## src/rtl/branch_resolve.sv

```systemverilog
// EX-stage branch resolution: carries IF prediction bits to EX, resolves branches/JALR,
// drives the predictor update bus and the fetch redirect. BRANCH_PERF_CNT_EN adds perf counters.
module branch_resolve #(
  parameter int ADDR_WIDTH = 32,
  parameter int DATA_WIDTH = 32,
  parameter int CNT_WIDTH  = 32
) (
  input  logic                  cpu_clk,
  input  logic                  cpu_rst,
  input  logic                  if_valid,
  input  logic [ADDR_WIDTH-1:0] pc_if,
  input  logic                  predict_taken_if,
  input  logic                  predict0_taken_if,
  input  logic                  predict1_taken_if,
  input  logic                  predict3_taken_if,
  input  logic [ADDR_WIDTH-1:0] predict_target_pc_if,
  input  logic                  stall_dec,
  input  logic                  branch_dec,
  input  logic                  jalr_dec,
  input  logic                  is_loop_dec,
  input  logic [2:0]            funct3_dec,
  input  logic [ADDR_WIDTH-1:0] imm_dec,
  input  logic [DATA_WIDTH-1:0] src_data1_ex,
  input  logic [DATA_WIDTH-1:0] src_data2_ex,
  input  logic                  redirect_ready,
  output logic                  branch_ex,
  output logic                  jalr_ex,
  output logic                  branch_taken_ex,
  output logic                  is_loop_ex,
  output logic                  predict0_taken_ex,
  output logic                  predict1_taken_ex,
  output logic                  predict3_taken_ex,
  output logic [ADDR_WIDTH-1:0] branch_pc_ex,
  output logic [ADDR_WIDTH-1:0] branch_target_pc,
  output logic                  redirect_valid,
  output logic [ADDR_WIDTH-1:0] redirect_pc,
  output logic                  flush,
  output logic [CNT_WIDTH-1:0]  branch_cnt,
  output logic [CNT_WIDTH-1:0]  mispredict_cnt
);

  localparam logic [0:0] ST_IDLE     = 1'b0;
  localparam logic [0:0] ST_REDIRECT = 1'b1;

  logic [0:0] state;

  logic                  fd_valid;
  logic [ADDR_WIDTH-1:0] fd_pc;
  logic                  fd_pt;
  logic                  fd_p0;
  logic                  fd_p1;
  logic                  fd_p3;
  logic [ADDR_WIDTH-1:0] fd_ptgt;

  logic                  de_valid;
  logic [ADDR_WIDTH-1:0] de_pc;
  logic                  de_pt;
  logic                  de_p0;
  logic                  de_p1;
  logic                  de_p3;
  logic [ADDR_WIDTH-1:0] de_ptgt;
  logic                  de_branch;
  logic                  de_jalr;
  logic                  de_is_loop;
  logic [2:0]            de_funct3;
  logic [ADDR_WIDTH-1:0] de_imm;

  logic                  ex_live;
  logic                  legal_funct3;
  logic                  cond_true;
  logic                  update;
  logic                  actual_taken;
  logic                  mispredict;
  logic                  kill;
  logic [ADDR_WIDTH-1:0] br_target;
  logic [ADDR_WIDTH-1:0] jalr_sum;
  logic [ADDR_WIDTH-1:0] jalr_target;
  logic [ADDR_WIDTH-1:0] actual_target;
  logic [ADDR_WIDTH-1:0] fall_through;

  // EX evaluation is suppressed while a redirect is outstanding.
  assign ex_live      = de_valid & (state == ST_IDLE);
  assign legal_funct3 = (de_funct3[2:1] != 2'b01);
  assign br_target    = de_pc + de_imm;
  assign jalr_sum     = src_data1_ex[ADDR_WIDTH-1:0] + de_imm;
  assign jalr_target  = {jalr_sum[ADDR_WIDTH-1:1], 1'b0};
  assign fall_through = de_pc + ADDR_WIDTH'(4);

  always_comb begin
    cond_true = 1'b0;
    case (de_funct3)
      3'b000:  cond_true = (src_data1_ex == src_data2_ex);
      3'b001:  cond_true = (src_data1_ex != src_data2_ex);
      3'b100:  cond_true = ($signed(src_data1_ex) <  $signed(src_data2_ex));
      3'b101:  cond_true = ($signed(src_data1_ex) >= $signed(src_data2_ex));
      3'b110:  cond_true = (src_data1_ex <  src_data2_ex);
      3'b111:  cond_true = (src_data1_ex >= src_data2_ex);
      default: cond_true = 1'b0;
    endcase
  end

  always_comb begin
    branch_ex     = ex_live & de_branch & legal_funct3;
    jalr_ex       = ex_live & de_jalr;
    update        = branch_ex | jalr_ex;
    actual_taken  = de_jalr | cond_true;
    actual_target = de_jalr ? jalr_target : br_target;
    mispredict    = 1'b0;
    if (jalr_ex) begin
      mispredict = !(de_pt && (de_ptgt == actual_target));
    end else if (branch_ex) begin
      mispredict = (de_pt != actual_taken) ||
                   (de_pt && actual_taken && (de_ptgt != actual_target));
    end
    branch_taken_ex   = update & actual_taken;
    is_loop_ex        = update & de_is_loop;
    predict0_taken_ex = update & de_p0;
    predict1_taken_ex = update & de_p1;
    predict3_taken_ex = update & de_p3;
    branch_pc_ex      = update ? de_pc : '0;
    branch_target_pc  = update ? actual_target : '0;
  end

  assign flush          = mispredict;
  assign redirect_valid = (state == ST_REDIRECT);
  assign kill           = mispredict | (state == ST_REDIRECT);

  always_ff @(posedge cpu_clk or posedge cpu_rst) begin
    if (cpu_rst) begin
      state       <= ST_IDLE;
      redirect_pc <= '0;
    end else begin
      case (state)
        ST_IDLE: begin
          if (mispredict) begin
            state       <= ST_REDIRECT;
            redirect_pc <= actual_taken ? actual_target : fall_through;
          end
        end
        ST_REDIRECT: begin
          if (redirect_ready) state <= ST_IDLE;
        end
        default: state <= ST_IDLE;
      endcase
    end
  end

  // A kill (mispredict or pending redirect) wins over a DEC stall.
  always_ff @(posedge cpu_clk or posedge cpu_rst) begin
    if (cpu_rst) begin
      fd_valid <= 1'b0;
      fd_pc    <= '0;
      fd_pt    <= 1'b0;
      fd_p0    <= 1'b0;
      fd_p1    <= 1'b0;
      fd_p3    <= 1'b0;
      fd_ptgt  <= '0;
    end else if (kill) begin
      fd_valid <= 1'b0;
    end else if (!stall_dec) begin
      fd_valid <= if_valid;
      fd_pc    <= pc_if;
      fd_pt    <= predict_taken_if;
      fd_p0    <= predict0_taken_if;
      fd_p1    <= predict1_taken_if;
      fd_p3    <= predict3_taken_if;
      fd_ptgt  <= predict_target_pc_if;
    end
  end

  always_ff @(posedge cpu_clk or posedge cpu_rst) begin
    if (cpu_rst) begin
      de_valid   <= 1'b0;
      de_pc      <= '0;
      de_pt      <= 1'b0;
      de_p0      <= 1'b0;
      de_p1      <= 1'b0;
      de_p3      <= 1'b0;
      de_ptgt    <= '0;
      de_branch  <= 1'b0;
      de_jalr    <= 1'b0;
      de_is_loop <= 1'b0;
      de_funct3  <= '0;
      de_imm     <= '0;
    end else begin
      de_valid <= fd_valid & ~stall_dec & ~kill;
      if (!kill && !stall_dec) begin
        de_pc      <= fd_pc;
        de_pt      <= fd_pt;
        de_p0      <= fd_p0;
        de_p1      <= fd_p1;
        de_p3      <= fd_p3;
        de_ptgt    <= fd_ptgt;
        de_branch  <= branch_dec;
        de_jalr    <= jalr_dec;
        de_is_loop <= is_loop_dec;
        de_funct3  <= funct3_dec;
        de_imm     <= imm_dec;
      end
    end
  end

`ifdef BRANCH_PERF_CNT_EN
  logic [CNT_WIDTH-1:0] branch_cnt_q;
  logic [CNT_WIDTH-1:0] mispredict_cnt_q;

  // Saturating counters: they stick at all-ones rather than wrap.
  always_ff @(posedge cpu_clk or posedge cpu_rst) begin
    if (cpu_rst) begin
      branch_cnt_q     <= '0;
      mispredict_cnt_q <= '0;
    end else begin
      if (update && (branch_cnt_q != '1)) branch_cnt_q <= branch_cnt_q + 1'b1;
      if (mispredict && (mispredict_cnt_q != '1)) mispredict_cnt_q <= mispredict_cnt_q + 1'b1;
    end
  end

  assign branch_cnt     = branch_cnt_q;
  assign mispredict_cnt = mispredict_cnt_q;
`else
  assign branch_cnt     = '0;
  assign mispredict_cnt = '0;
`endif

endmodule

```

## config.mk

```make
export PLATFORM = asap7
export DESIGN_NAME = branch_resolve
export DESIGN_NICKNAME = d
export VERILOG_FILES = /design/src/rtl/branch_resolve.sv
export SDC_FILE = /design/constraint.sdc
export NUM_CORES = 1
export LEC_CHECK = 0
export BUFFER_PORTS_ARGS = -buffer_cell BUFx2_ASAP7_75t_R
export CORE_ASPECT_RATIO = 0.5
export CORE_MARGIN = 1
export CORE_UTILIZATION = 55
export CORNER = BC
export DETAILED_ROUTE_END_ITERATION = 6
export PLACE_DENSITY_LB_ADDON = 0.05
export SLEW_MARGIN = 25
export SYNTH_ARGS = -nofsm -noshare
export SYNTH_HDL_FRONTEND = slang
export SYNTH_SLANG_ARGS = --single-unit
```

## constraint.sdc

```tcl
# times in ps, capacitances in fF
create_clock -name cpu_clk -period 780 [get_ports cpu_clk]
set_input_delay 156 -clock cpu_clk [delete_from_list [all_inputs] [get_ports cpu_clk]]
set_output_delay 156 -clock cpu_clk [all_outputs]
set_load 5 [all_outputs]
```

# Word level (Yosys, flattened, before mapping)
# Cells that the tools add are included.
# totals
reg_bits	209
out_inout_bits	169
elab_cells	80
# classes
n_bitwise	17
n_lt_le_gt_ge	4
muxes	12
n_reduce_logical	11
n_addsub	3
eq_ne	12
# op_table
op	count
$mux 32	4
$add 32x32->32	2
$eq 32x32->1	2
$ge 32x32->1	2
$lt 32x32->1	2
$ne 32x32->1	2
$add 32x3->32 const B	1
$eq 3x3->1 const B	4
$and 1x1->1	11
$mux 1	6
$pmux 1 s6	1
$logic_and 1x1->1	4
$ne 2x1->1 const B	2
$reduce_and 2->1	2
$eq 3x1->1 const B	1
$logic_not 1->1	3
$logic_not 3->1	1
$not 1->1	3
$or 1x1->1	3
$pmux 1 s2	1
$logic_or 1x1->1	1
$ne 1x1->1	1

# Logic depth before layout (Yosys ltp)
# Gate-level depths: netlist of the first run.
# depth
ltp_word	11
ltp_mapped	20
ltp_nobuf	17

# Worst setup path after synthesis of the first run
# OpenSTA, ideal clock, no wires.
# synth_timing
path_kind	in2out
from	input src_data1_ex[0]
to	output flush
t_required_ps	624.0
arrival_time_ps	555.1
n_path_buf	3
path_stages	18
path_slack_ps	68.9
cell_sequence	AND2x2 FAx1 XNOR2x2 AND2x2 AO21x1 XNOR2x2 XOR2x2 AND5x1 AND5x1 AND5x1 AND5x1 AND5x1 AND5x1 AO22x1 BUFx3 INVx1 BUFx2 BUFx3
# synth_between
elab_chain_cells	8
elab_cells_between_ends	20
# synth_rtl
element	line	text
start: declaration	23	input logic [DATA_WIDTH-1:0] src_data1_ex,
branches (longest 7 deep; another with $add 32x32->32)	n/a	
$mux 1 *	109	if (jalr_ex) begin
end: declaration	37	output logic flush,
# Mark *: on every way between the ends.

# Worst setup path in the final report of the first run
# layout_timing
from	register de_imm[1]
to	output flush
# layout_between
elab_chain_cells	7
elab_cells_between_ends	11
# layout_rtl
element	line	text
start: declaration	66	logic [ADDR_WIDTH-1:0] de_imm;
start signal: assignment	198	de_imm <= imm_dec;
$add 32x32->32 (on tied branches)	84, 85	
$mux 32 *	107	actual_target = de_jalr ? jalr_target : br_target;
$ne 32x32->1	113	(de_pt && actual_taken && (de_ptgt != actual_target));
$logic_and 1x1->1	113	
$logic_or 1x1->1	112	mispredict = (de_pt != actual_taken) ||
$mux 1	111	end else if (branch_ex) begin
$mux 1 *	109	
# Every way passes the cells marked *; elsewhere a longest branch is shown, timed or not.

==> impl_summary.md, run 1 <==
Setup path
The element type at the critical path start is a flop. The slowest cell on the critical path is DFFASRHQNx1_ASAP7_75t_R. Measured in cells, the most critical reg-to-reg path has a length of 17.

The worst setup path is of the flop to output port kind. The data required time at the worst endpoint is approximately 620 ps. The critical path endpoint category is an output port. For this run, the slowest stage of the critical path takes 57 ps. By instance count, the cell type seen most on the critical path is AND5x1_ASAP7_75t_R. The signal on the critical path passes through INVx1 -> FAx1 -> OAI21x1 -> AO21x1 -> AOI221x1 -> AO21x1 -> OR4x1 -> AND5x1 -> AND5x1 -> AND5x1 -> AND5x1 -> AND5x1 -> AND5x1 -> AO22x2 -> INVx1 -> BUFx2. For flop-to-flop paths, the worst setup slack is approximately 130 ps. The family of cells with the greatest summed delay on the critical path is simple AND/OR/NAND/NOR gates. The total stage count of the critical path is 16. In this run the worst path has a maximum fanout of 7.

The number of buffer and inverter stages on the critical path is 3. The source of the critical timing path is de_imm[1]. The arrival time at the worst endpoint is about 570 ps. The endpoint identified for the worst register-to-register timing path is fd_pc[11]. The start of the worst register-to-register path is de_imm[1]. The end point of the critical path is flush.

Global routing
The number of global-route vias before repair is 19,256. Summed over all layers, the global routing overflow is 0. For this run, the total global-route usage over all layers was measured as 0.146. The first global-routing pass estimated 11,100 um of wire. Entering global routing, the biggest net connects 153 pins.

Floorplan
The initial core utilization is 0.558. After floorplanning, the core was divided into slightly below 60 placement rows. The overall die area is about 600 um2. The number of placed I/O pins is 344.

The die span in x is between 30 and 40 um. The core box area is 496 um2. In this run the vertical extent of the chip is ~18 um.

STA
The number of slew-limit violations in the final report is 0. Headroom to the max-slew limit came out at 0.163. Across the routed clock network, the largest skew measured is 8.61 ps.

The peak clock frequency supported by timing is 1.37 GHz. The final clock period utilization by the worst path is 0.936. Summed over all failing endpoints, the final setup total negative slack is 0 ps. Setup violations remaining at the end of the flow were counted as 0.

Setup repair after global routing left no endpoint under its margin. The final hold violation count is 0. On the final layout, the worst hold slack is 40.8 ps. The final critical delay including setup and external delays is 730 ps. At the pin with the least slew margin, the transition time is 268 ps.

Power and ir drop
The switching fraction of total power is 0.454. Of the total power, combinational logic draws 0.713. Of the total power, the clock network draws 0.065. Of the total power, registers draw 0.222. The power density normalized to cell area is 15,400 nW/um2. IR analysis of the VDD net gives a maximum drop of between 4000 and 5000 uV. The net switching power is 2.12 mW. The cell leakage power is ~170 nW. Internal power comes to 2.55 mW.

Synth
The library cell occupying the most area in the post-synthesis netlist is DFFASRHQNx1_ASAP7_75t_R. Sorting the synthesized cells by area gives the leading types as DFFASRHQNx1_ASAP7_75t_R 29%, XNOR2x2_ASAP7_75t_R 7.8%, AO21x1_ASAP7_75t_R 7.3%, OA21x2_ASAP7_75t_R 7.1%, BUFx2_ASAP7_75t_R 5.3%. The average instance area after synthesis is about 0.13 um2. The top-area cell type share of the netlist area is 0.286. The distinct cell type count after synthesis is 41. The number of instances in the synthesized netlist is 2,212. After synthesis, the share of flip-flops with an asynchronous set or reset is 1.00.

After synthesis the cells add up to ~280 um2. For this run, the number of Yosys warnings is 1. Of the synthesized area, sequential elements account for 0.286. After synthesis, the most frequently instantiated cells are 230 x AO21x1_ASAP7_75t_R, 227 x INVx1_ASAP7_75t_R, 209 x DFFASRHQNx1_ASAP7_75t_R. Yosys instantiated no cell more often than AO21x1_ASAP7_75t_R.

The dominant register cell in the synthesized netlist is DFFASRHQNx1_ASAP7_75t_R. In this run, synthesis produced a sequential element count of 209.

Detailed routing
The number of nets with antenna violations after detailed routing is 0. The average wire per standard cell is about 2.8 um. The number of iterations in the first detailed-routing pass is 4.

Across all layers, the routed design uses approximately 22,000 vias. After the first detailed-routing iteration, the DRC count stood at roughly 770. For this run, design rule violations remaining after detail routing come to 0. The via-per-instance ratio is slightly above 8.

The total wire length is between 7000 and 8000 um.

CTS
The quantity of hold-fixing buffers added after cts is 0. The clock-pin slew reported for the worst setup and hold paths after clock tree synthesis is 18 ps. In this run, post-CTS repair resized a total of 0 instances. CTS placed an instance of BUFx8_ASAP7_75t_R at the clock tree root.

Buffers inserted during clock tree synthesis total 12. Counting along the longest clock path gives a buffer depth of 3. The clock reaches the later pin of the worst-skew pair after approximately 68 ps.

The total setup buffers inserted after CTS is 0. In this run the number of H-tree levels came out at 1. TritonCTS built the clock tree. The tree built by TritonCTS fans out to approximately 210 sinks.

Finish
The number of inserted diodes is 0. After the last flow step, the layout net total stands at between 2,000 and 3,000. The area growth from synthesis to layout is 9.51%. Of the cells placed in the final design, the portion with a size suffix greater than 1 is 0.391.

Run status
The run finished with clean final reports.

Placed design
Detailed placement finished with a half-perimeter wire length of 5820 um. Routability-driven placement finished with a final weighted congestion of between 0.6 and 0.7. The number of buffers added on ports is about 280.

Flow run
The count of maximum capacitance violations is 0.

Hold path
In this run the worst hold path is classified as flop to flop.
## cell families after synthesis
group	synth area share
buffers and inverters	0.0975
DFF	0.286
adders and majority gates	0.0128
AOI/OAI and AO/OA	0.289
xor gates and xnor gates	0.109
and+or+nand+nor	0.205
other	0.000316
## cells in the final DEF, fill, tap and decap left out, drive strengths merged, types with 16 or more instances in the layout
master     synthesis  layout
AND2             137     137
AND3             106     106
AND4              36      36
AO21             230     230
AO211             16      16
AO22              29      29
AO221             17      17
AO32              16      16
AOI21             70      70
AOI211            17      17
BUF              229     306
DFFASRHQN        209     209
INV              227     230
MAJ               24      24
NAND2             83      83
NOR2              92      92
OA21             194     194
OA211             38      38
OAI21             30      30
OR2               59      59
OR3               48      48
OR4               29      29
TIEHI              1     209
TIELO              1      64
XNOR2            135     135
XOR2              54      54
## state kept, by name (all words and copies together) (netlist names), 3 cells and up
register / cells
de_pc: 32
de_funct3: 3
redirect_pc: 32
fd_pc: 32
fd_ptgt: 32
de_imm: 32
de_ptgt: 32
## through the flow
step                      area, um2  worst slack [ps]  total power [mW]  instances  utilization
after floorplan                 289              68.9              3.91       2483            -
after global placement          298              63.2              4.30       2690        0.601
after detailed placement        298              63.3              4.31       2690        0.601
after CTS                       303              62.9              4.61       2710        0.611
after global routing            303              42.8              4.79       2711        0.611
final                           303              49.6              4.67       2711        0.611
## worst register-to-register path, delay by kind of cell (launching register included)
| kind | cells | stage delay (ps) |
|---|---|---|
| adder cells (fa/ha/maj) | 1 | 42 |
| buffers and inverters | 2 | 70 |
| AND/OR/NAND/NOR | 7 | 204 |
| AO/OA/AOI/OAI | 7 | 265 |
| flip-flops | 1 | 57 |
## worst min path at each step
| stage | to | start | cells after the start | slack, ps |
|---|---|---|---|---|
| global placement | de_p0 | de_p0 | 1 | 41 |
| finish | de_p0 | de_p0 | 1 | 41 |
| detailed placement | de_p0 | de_p0 | 1 | 41 |
| floorplan | de_ptgt[18] | de_ptgt[18] | 1 | 39 |
| global route | de_p1 | de_p1 | 1 | 42 |
| CTS | de_p0 | de_p0 | 1 | 41 |
## metal layers
| layer | vias up | wire (um) | global-route usage |
|---|---|---|---|
| M1 | 7920 | - | - |
| M2 | 12366 | 3080 | 0.392 |
| M3 | 1891 | 3190 | 0.252 |
| M4 | 311 | 1050 | 0.0437 |
| M5 | 2 | 311 | 0.0342 |
| M6 | 0 | 0 | 0 |
| M7 | - | 0 | 0 |
## power by group through the flow
stage                     logic (mW)  registers, mW  clock network (mW)
after global placement          3.26           1.03                   0
after CTS                       3.29           1.02               0.305
final                           3.33           1.03               0.304
after detailed placement        3.27           1.03                   0
after global routing            3.42           1.04               0.318
after floorplan                 3.08          0.834                   0
## cell type report
type,count,area [um2]
Tie cell,273,11.9
Clock inverter,5,0.948
Tap cell,146,4.26
Fill cell,2845,193
Timing Repair Buffer,291,22.2
Multi-Input combinational cell,1545,171
Inverter,227,9.97
Clock buffer,15,3.99
Sequential cell,209,79.2
Power figures use the tool's default switching activity.
==> run 2, diff against run 1 <==
REMOVE_ABC_BUFFERS = 1   (was unset)
==> run 2 against run 1 <==
Effect of this change: critical path depth rose by 1; cell count rose by 0.15%; non-clock buffer count rose by 6; via count fell by 4.8%; first-iteration DRC count fell by 34%; register-to-register slack got worse by 37 ps; die area did not move; worst hold slack improved by 0.10 ps; worst setup slack improved by 8.9 ps; wire length fell by 12%; largest power group unchanged.
==> impl_summary.md, run 2 (synthesized netlist as in run 1, its figures left out) <==
Setup path
The type of the setup path with the least slack is primary input to output port (was flop to output port). The critical path endpoint category is an output port (unchanged). The largest fanout of any net on the critical path was 6 (was 7). The start of the worst register-to-register path was de_imm[1] (unchanged). The element type at the critical path start is a primary input (was flop). The arrival time at the worst endpoint is 565 ps (was 574 ps). The reg-to-reg critical path endpoint is fd_pc[2] (was fd_pc[11]). The cell depth of the worst flop-to-flop path came to 18 (was 17). The data required time at the worst endpoint is 624 ps (about the same). The minimum setup slack among reg-to-reg paths is 90 ps (was 127 ps).

STA
The final hold violation count is 0 (unchanged). The count of final setup violators came to 0 (unchanged). The worst hold margin is 40.9 ps (was 40.8 ps). The tightest slew margin relative to the limit was 0.225 (was 0.163).

The number of slew-limit violations in the final report is 0 (unchanged). The final critical delay including setup and external delays is 721 ps (was 730 ps). The maximum clock skew at final layout is 7.47 ps (was 8.61 ps). The peak clock frequency supported by timing is 1.39 GHz (was 1.37 GHz).

Unrepaired setup endpoints after global routing: false (unchanged). The transition time of the tightest slew-check pin is 248 ps (was 268 ps). The final clock period utilization by the worst path is 0.925 (was 0.936).

CTS
The quantity of hold-fixing buffers added after cts came to 0 (unchanged). The total setup buffers inserted after CTS came to 0 (unchanged). The count of H-tree levels built during CTS came to 1 (unchanged). The clock-pin slew reported for the worst setup and hold paths after clock tree synthesis is 15 ps (was 18 ps). The number of gates given a new drive strength after cts was 0 (unchanged).

The CTS tree is done (unchanged). The clock sink total is 209 (unchanged). The later-pin clock latency in the skew report came to 66 ps (was 68 ps).

The clock tree buffer depth is 3 (unchanged). The buffer type at the clock tree root is BUFx8_ASAP7_75t_R (unchanged). The number of buffers inserted during clock tree synthesis came to 12 (unchanged).

Placed design
The placement-stage cell area is 299 um2 (was 298 um2). The number of buffers added on ports is 279 (unchanged). The post-detailed-placement half-perimeter wirelength is 5140 um (was 5820 um). The global placer's final weighted congestion was 0.615 (was 0.652).

Finish
The fraction of layout cells with a size suffix above 1 was 0.392 (was 0.391). The register area is 79.2 um2 (unchanged). The post-route cell area was 303 um2 (about the same). The number of inserted diodes is 0 (unchanged).

The number of nets in the finished design is 2,742 (was 2,736). The area taken by multi-input logic gates is 171 um2 (unchanged). The count of filler cells inserted in the layout is 2,923 (was 2,845). Most used cells in the layout excluding fill and tap cells: 280 x BUFx2_ASAP7_75t_R, 230 x AO21x1_ASAP7_75t_R, 225 x INVx1_ASAP7_75t_R, 209 x DFFASRHQNx1_ASAP7_75t_R, 209 x TIEHIx1_ASAP7_75t_R (was 279 x BUFx2_ASAP7_75t_R, 230 x AO21x1_ASAP7_75t_R, 225 x INVx1_ASAP7_75t_R, 209 x DFFASRHQNx1_ASAP7_75t_R, 209 x TIEHIx1_ASAP7_75t_R). The layout-stage area growth over the synthesis result was 9.48% (was 9.51%). The most common cell after layout, fill and taps aside is BUFx2_ASAP7_75t_R (unchanged).

Global routing
The pin count of the biggest net entering global routing was 110 (was 153). The total global routing overflow is 0 (unchanged). The global-route wire length before repair is 10,200 um (was 11,100 um). The global-route total usage across every layer is 0.129 (was 0.146). The number of global-route vias before repair is 19,156 (was 19,256).

Power and ir drop
The cell-internal power is 2.54 mW (was 2.55 mW). The sequential power share is 0.219 (was 0.222). The maximum ir drop on the vdd rail is 5360 uV (was 4610 uV). The power density normalized to cell area is 15,100 nW/um2 (was 15,400 nW/um2).

The share of power burned in the clock network came to 0.063 (was 0.065). The combinational power share is 0.718 (was 0.713). The switching fraction of total power came to 0.444 (was 0.454). The cell leakage power was 173 nW (was 172 nW).

The net switching power is 2.03 mW (was 2.12 mW).

Floorplan
The overall die area was 603 um2 (unchanged). The number of placed I/O pins was 344 (unchanged). The core box area was 496 um2 (unchanged).

The initial core utilization was 0.558 (unchanged). The die span in x is 33.7 um (unchanged). The floorplan row count was 58 (unchanged). The vertical die dimension is 17.9 um (unchanged).

Detailed routing
The average wire per standard cell is 2.46 um (was 2.82 um). The number of nets with antenna violations after detailed routing is 0 (unchanged). The count of routing violations after the opening detailed-route iteration came to 507 (was 765). The via-per-instance ratio is 7.89 (was 8.30). The total wire length was 6690 um (was 7640 um).

The number of iterations in the first detailed-routing pass is 4 (unchanged). The DRC violation count after routing is 0 (unchanged). The routed via count is 21,410 (was 22,490).

Run status
Status: complete, no violations (unchanged).

Flow run
The count of maximum capacitance violations is 0 (unchanged).

Hold path
The launch instance of the worst min-delay path is de_p1 (was de_p0). The count of cells along the worst hold path was 1 (unchanged). The type of the worst min-delay path was flop to flop (unchanged).

The end of the worst hold path was de_p1 (was de_p0).
run 2: cell type report:
| type | instances | area share |
|---|---|---|
| Sequential cell | 209 | 0.261 |
| Multi-Input combinational cell | 1545 | 0.563 |
| Clock inverter | 3 | 0.000913 |
| Inverter | 227 | 0.0329 |
| Timing Repair Buffer | 297 | 0.0751 |
| Clock buffer | 15 | 0.0131 |
| Tie cell | 273 | 0.0394 |
| Tap cell | 146 | 0.0140 |
run 2: per-layer routing:
layer,GRT usage,wire [um],share of wire,up-vias
M2,0.327,2660,0.40,11913
M1,-,-,-,7930
M5,0.0273,255,0.038,0
M3,0.254,3170,0.47,1279
M7,0,0,0,-
M6,0,0,0,0
M4,0.0228,606,0.091,288
run 2: through the flow:
stage | utilization | TNS, ps | instances | power (mW) | setup slack, ps
floorplan | - | -240029 | 2254 | 3.91 | -1250
global placement | 0.601 | 0 | 2695 | 4.25 | 39.2
detailed placement | 0.602 | 0 | 2696 | 4.26 | 59.5
CTS | 0.610 | 0 | 2714 | 4.55 | 58.8
global route | 0.611 | 0 | 2715 | 4.72 | 45.9
finish | 0.611 | 0 | 2715 | 4.57 | 58.6
run 2: worst max-delay path by stage:
stage,cells after the start,from,endpoint
5_1_grt,16,de_imm[1],flush
4_1_cts,17,src_data1_ex[0],flush
2_1_floorplan,6,de_jalr,de_branch
3_5_place_dp,17,src_data1_ex[0],flush
3_3_place_gp,19,src_data1_ex[0],fd_pc[5]
6_report,17,src_data1_ex[0],flush
run 2: power groups by stage:
stage          clock network [mW]  logic (mW)  registers (mW)
2_1_floorplan                   0        2.92           0.991
6_report                    0.288        3.28            1.00
4_1_cts                     0.291        3.26            1.00
5_1_grt                     0.303        3.40            1.02
3_3_place_gp                    0        3.24            1.01
3_5_place_dp                    0        3.25            1.01
run 2: critical path, stage by stage:
cell	delay (ps)
BUFx2_ASAP7_75t_R	17
AND2x2_ASAP7_75t_R	18
FAx1_ASAP7_75t_R	20
XNOR2x2_ASAP7_75t_R	29
AND2x2_ASAP7_75t_R	14
AO21x1_ASAP7_75t_R	17
XNOR2x2_ASAP7_75t_R	24
XOR2x2_ASAP7_75t_R	25
AND5x1_ASAP7_75t_R	29
AND5x1_ASAP7_75t_R	30
AND5x1_ASAP7_75t_R	32
AND5x1_ASAP7_75t_R	34
AND5x1_ASAP7_75t_R	34
AND5x1_ASAP7_75t_R	31
AO22x2_ASAP7_75t_R	21
INVx1_ASAP7_75t_R	9
BUFx2_ASAP7_75t_R	21
==> run 3, diff against run 2 <==
GPL_TIMING_DRIVEN = 0   (was unset)
==> run 3 against run 2 <==
Effect of this change: cell count grew 1.3%; largest power group unchanged; critical endpoint unchanged; non-clock buffer count up 31; register-to-register slack gained 12 ps; highest routed layer is now M6.
==> impl_summary.md, run 3 (synthesized netlist as in run 1, its figures left out) <==
Finish
The layout-stage area growth over the synthesis result is 12.9% (was 9.48%). The number of inserted diodes came to 0 (unchanged). The final cell count without fillers is 2,750 (was 2,715). The count of filler cells inserted in the layout came to 2,920 (was 2,923). Most used cells in the layout excluding fill and tap cells: 279 x BUFx2_ASAP7_75t_R, 230 x AO21x1_ASAP7_75t_R, 224 x INVx1_ASAP7_75t_R, 209 x DFFASRHQNx1_ASAP7_75t_R, 209 x TIEHIx1_ASAP7_75t_R (was 280 x BUFx2_ASAP7_75t_R, 230 x AO21x1_ASAP7_75t_R, 225 x INVx1_ASAP7_75t_R, 209 x DFFASRHQNx1_ASAP7_75t_R, 209 x TIEHIx1_ASAP7_75t_R). The number of nets in the finished design came to 2,775 (was 2,742). The fraction of layout cells with a size suffix above 1 is 0.402 (was 0.392). The most common cell after layout, fill and taps aside is BUFx2_ASAP7_75t_R (unchanged).

Power and ir drop
The switching fraction of total power came to 0.438 (was 0.444). The cell-internal power is 2.64 mW (was 2.54 mW). The maximum ir drop on the vdd rail is 5060 uV (was 5360 uV). The power density normalized to cell area is 15,000 nW/um2 (was 15,100 nW/um2). The cell leakage power is 185 nW (was 173 nW). The combinational power share is 0.724 (was 0.718).

The net switching power was 2.06 mW (was 2.03 mW). The share of power burned in the clock network came to 0.065 (was 0.063). The sequential power share is 0.211 (was 0.219).

Floorplan
The die span in x is 33.7 um (unchanged). The core box area is 496 um2 (unchanged). The floorplan row count is 58 (unchanged). The overall die area was 603 um2 (unchanged). The vertical die dimension is 17.9 um (unchanged).

The number of placed I/O pins is 344 (unchanged). The initial core utilization is 0.558 (unchanged).

STA
The final critical delay including setup and external delays is 762 ps (was 721 ps). The final hold violation count is 0 (unchanged). The transition time of the tightest slew-check pin came to 185 ps (was 248 ps). The sum of negative setup slack is 0 ps (unchanged). Unrepaired setup endpoints after global routing: false (unchanged). The count of final setup violators is 0 (unchanged). The final clock period utilization by the worst path is 0.976 (was 0.925). The peak clock frequency supported by timing is 1.31 GHz (was 1.39 GHz).

The number of slew-limit violations in the final report is 0 (unchanged). The maximum clock skew at final layout is 8.19 ps (was 7.47 ps). The tightest slew margin relative to the limit is 0.421 (was 0.225).

The post-route worst setup slack is 18.4 ps (was 58.6 ps).

CTS
The clock sink total is 209 (unchanged). The count of H-tree levels built during CTS is 1 (unchanged). The later-pin clock latency in the skew report is 67 ps (was 66 ps). The clock-pin slew reported for the worst setup and hold paths after clock tree synthesis is 14 ps (was 15 ps). The buffer type at the clock tree root was BUFx8_ASAP7_75t_R (unchanged). The clock tree buffer depth is 3 (unchanged). The CTS tree is done (unchanged). The number of buffers inserted during clock tree synthesis is 12 (unchanged).

Detailed routing
The total wire length came to 6730 um (was 6690 um). The average wire per standard cell was 2.45 um (was 2.46 um). The number of nets with antenna violations after detailed routing is 0 (unchanged). The count of routing violations after the opening detailed-route iteration is 448 (was 507). The number of iterations in the first detailed-routing pass was 4 (unchanged). The routed via count was 21,413 (was 21,410). The via-per-instance ratio is 7.79 (was 7.89). The DRC violation count after routing came to 0 (unchanged).

Placed design
The worst slack at placement is -119 ps (was 59.5 ps). The global placer's final weighted congestion came to 0.592 (was 0.615). The number of buffers added on ports is 279 (unchanged). The post-detailed-placement half-perimeter wirelength is 5200 um (was 5140 um). The cell total after placement came to 2,713 (was 2,696).

Global routing
The total global routing overflow came to 0 (unchanged). The pin count of the biggest net entering global routing came to 65 (was 110). The global-route wire length before repair is 10,200 um (about the same).

The number of global-route vias before repair is 19,350 (was 19,156). The global-route total usage across every layer is 0.129 (about the same).

Setup path
The slowest cell on the critical path is DFFASRHQNx1_ASAP7_75t_R (was AND5x1_ASAP7_75t_R). The data required time at the worst endpoint came to 624 ps (about the same). The number of buffer and inverter stages on the critical path is 8 (was 3). The element type at the critical path start is a flop (was primary input). The critical path endpoint category is an output port (unchanged). The arrival time at the worst endpoint is 606 ps (was 565 ps). List of cells traversed by the critical path: BUFx10 -> BUFx10 -> BUFx12f -> INVx11 -> BUFx16f -> AND2x4 -> AO21x1 -> XNOR2x2 -> XOR2x2 -> AND5x1 -> AND5x1 -> AND5x1 -> AND5x2 -> AND5x2 -> AND5x2 -> AO22x2 -> BUFx16f -> INVx11 -> BUFx12f (was BUFx2 -> AND2x2 -> FAx1 -> XNOR2x2 -> AND2x2 -> AO21x1 -> XNOR2x2 -> XOR2x2 -> AND5x1 -> AND5x1 -> AND5x1 -> AND5x1 -> AND5x1 -> AND5x1 -> AO22x2 -> INVx1 -> BUFx2).

The type of the setup path with the least slack is flop to output port (was primary input to output port). The delay of the slowest cell on the worst path is 46 ps (was 34 ps). The family of cells with the greatest summed delay on the critical path is simple AND/OR/NAND/NOR gates (unchanged). The largest fanout of any net on the critical path is 36 (was 6).

Flow run
The count of maximum capacitance violations is 0 (unchanged).

Hold path
The type of the worst min-delay path is flop to flop (unchanged).

Run status
Status: complete, no violations (unchanged).
run 3: cell types whose count changed in the layout (fill, tap and decap cells not counted), sizes merged:
cell and delta:
INV +1, BUF +33, AO22 +1
run 3: power groups by stage:
stage / clock network (mW) / logic (mW) / registers, mW
after floorplan: 0 / 2.92 / 0.991
after global placement: 0 / 3.42 / 1.05
after detailed placement: 0 / 3.34 / 1.01
after CTS: 0.307 / 3.37 / 0.994
after global routing: 0.319 / 3.53 / 1.01
final: 0.305 / 3.40 / 0.993
run 3: metal layers:
| metal | GRT usage | routed length, um |
|---|---|---|
| M5 | 0.0300 | 280 |
| M4 | 0.0325 | 688 |
| M3 | 0.254 | 3130 |
| M2 | 0.317 | 2630 |
| M7 | 0 | 0 |
| M6 | 0 | 1 |
run 3: final cells by class:
type / count / area, um2 / area share
tie cells: 273 / 11.9 / 0.0382
clock inverters: 3 / 0.233 / 0.000746
flip-flops and latches: 209 / 79.2 / 0.253
multi-input cells: 1546 / 172 / 0.548
inverters: 227 / 10.2 / 0.0328
clock buffers: 17 / 4.39 / 0.0140
repair inverters: 1 / 0.0875 / 0.000280
repair buffers: 328 / 30.9 / 0.0988
well taps: 146 / 4.26 / 0.0136
run 3: final timing paths:
check	startpoint	endpoint	slack, ps	cells after the start
setup / recovery	de_jalr	flush	18	19
hold / removal	de_p0	de_p0	41	1
setup reg to reg	de_jalr	fd_pc[29]	102	22
hold reg to reg	de_p0	de_p0	41	1
max in group asynchronous	cpu_rst	redirect_pc[29]	561	4
min in group asynchronous	cpu_rst	de_is_loop	99	2
run 3: metrics by stage:
step	cell area, um2	power [mW]	utilization	hold slack (ps)
2_1_floorplan	272	3.91	-	39.4
3_3_place_gp	296	4.46	0.597	40.6
3_5_place_dp	305	4.35	0.615	40.9
4_1_cts	311	4.67	0.627	41.1
5_1_grt	313	4.86	0.630	41.6
6_report	313	4.69	0.630	40.7
run 3: timing repair:
item / in CTS / in global routing
hold buffers: 0 / 0
resized for setup: 22 / 2
pin swaps: 4 / 3
setup buffers: 6 / 6
cloned: 3 / 2
setup endpoints to repair: 1 / 1
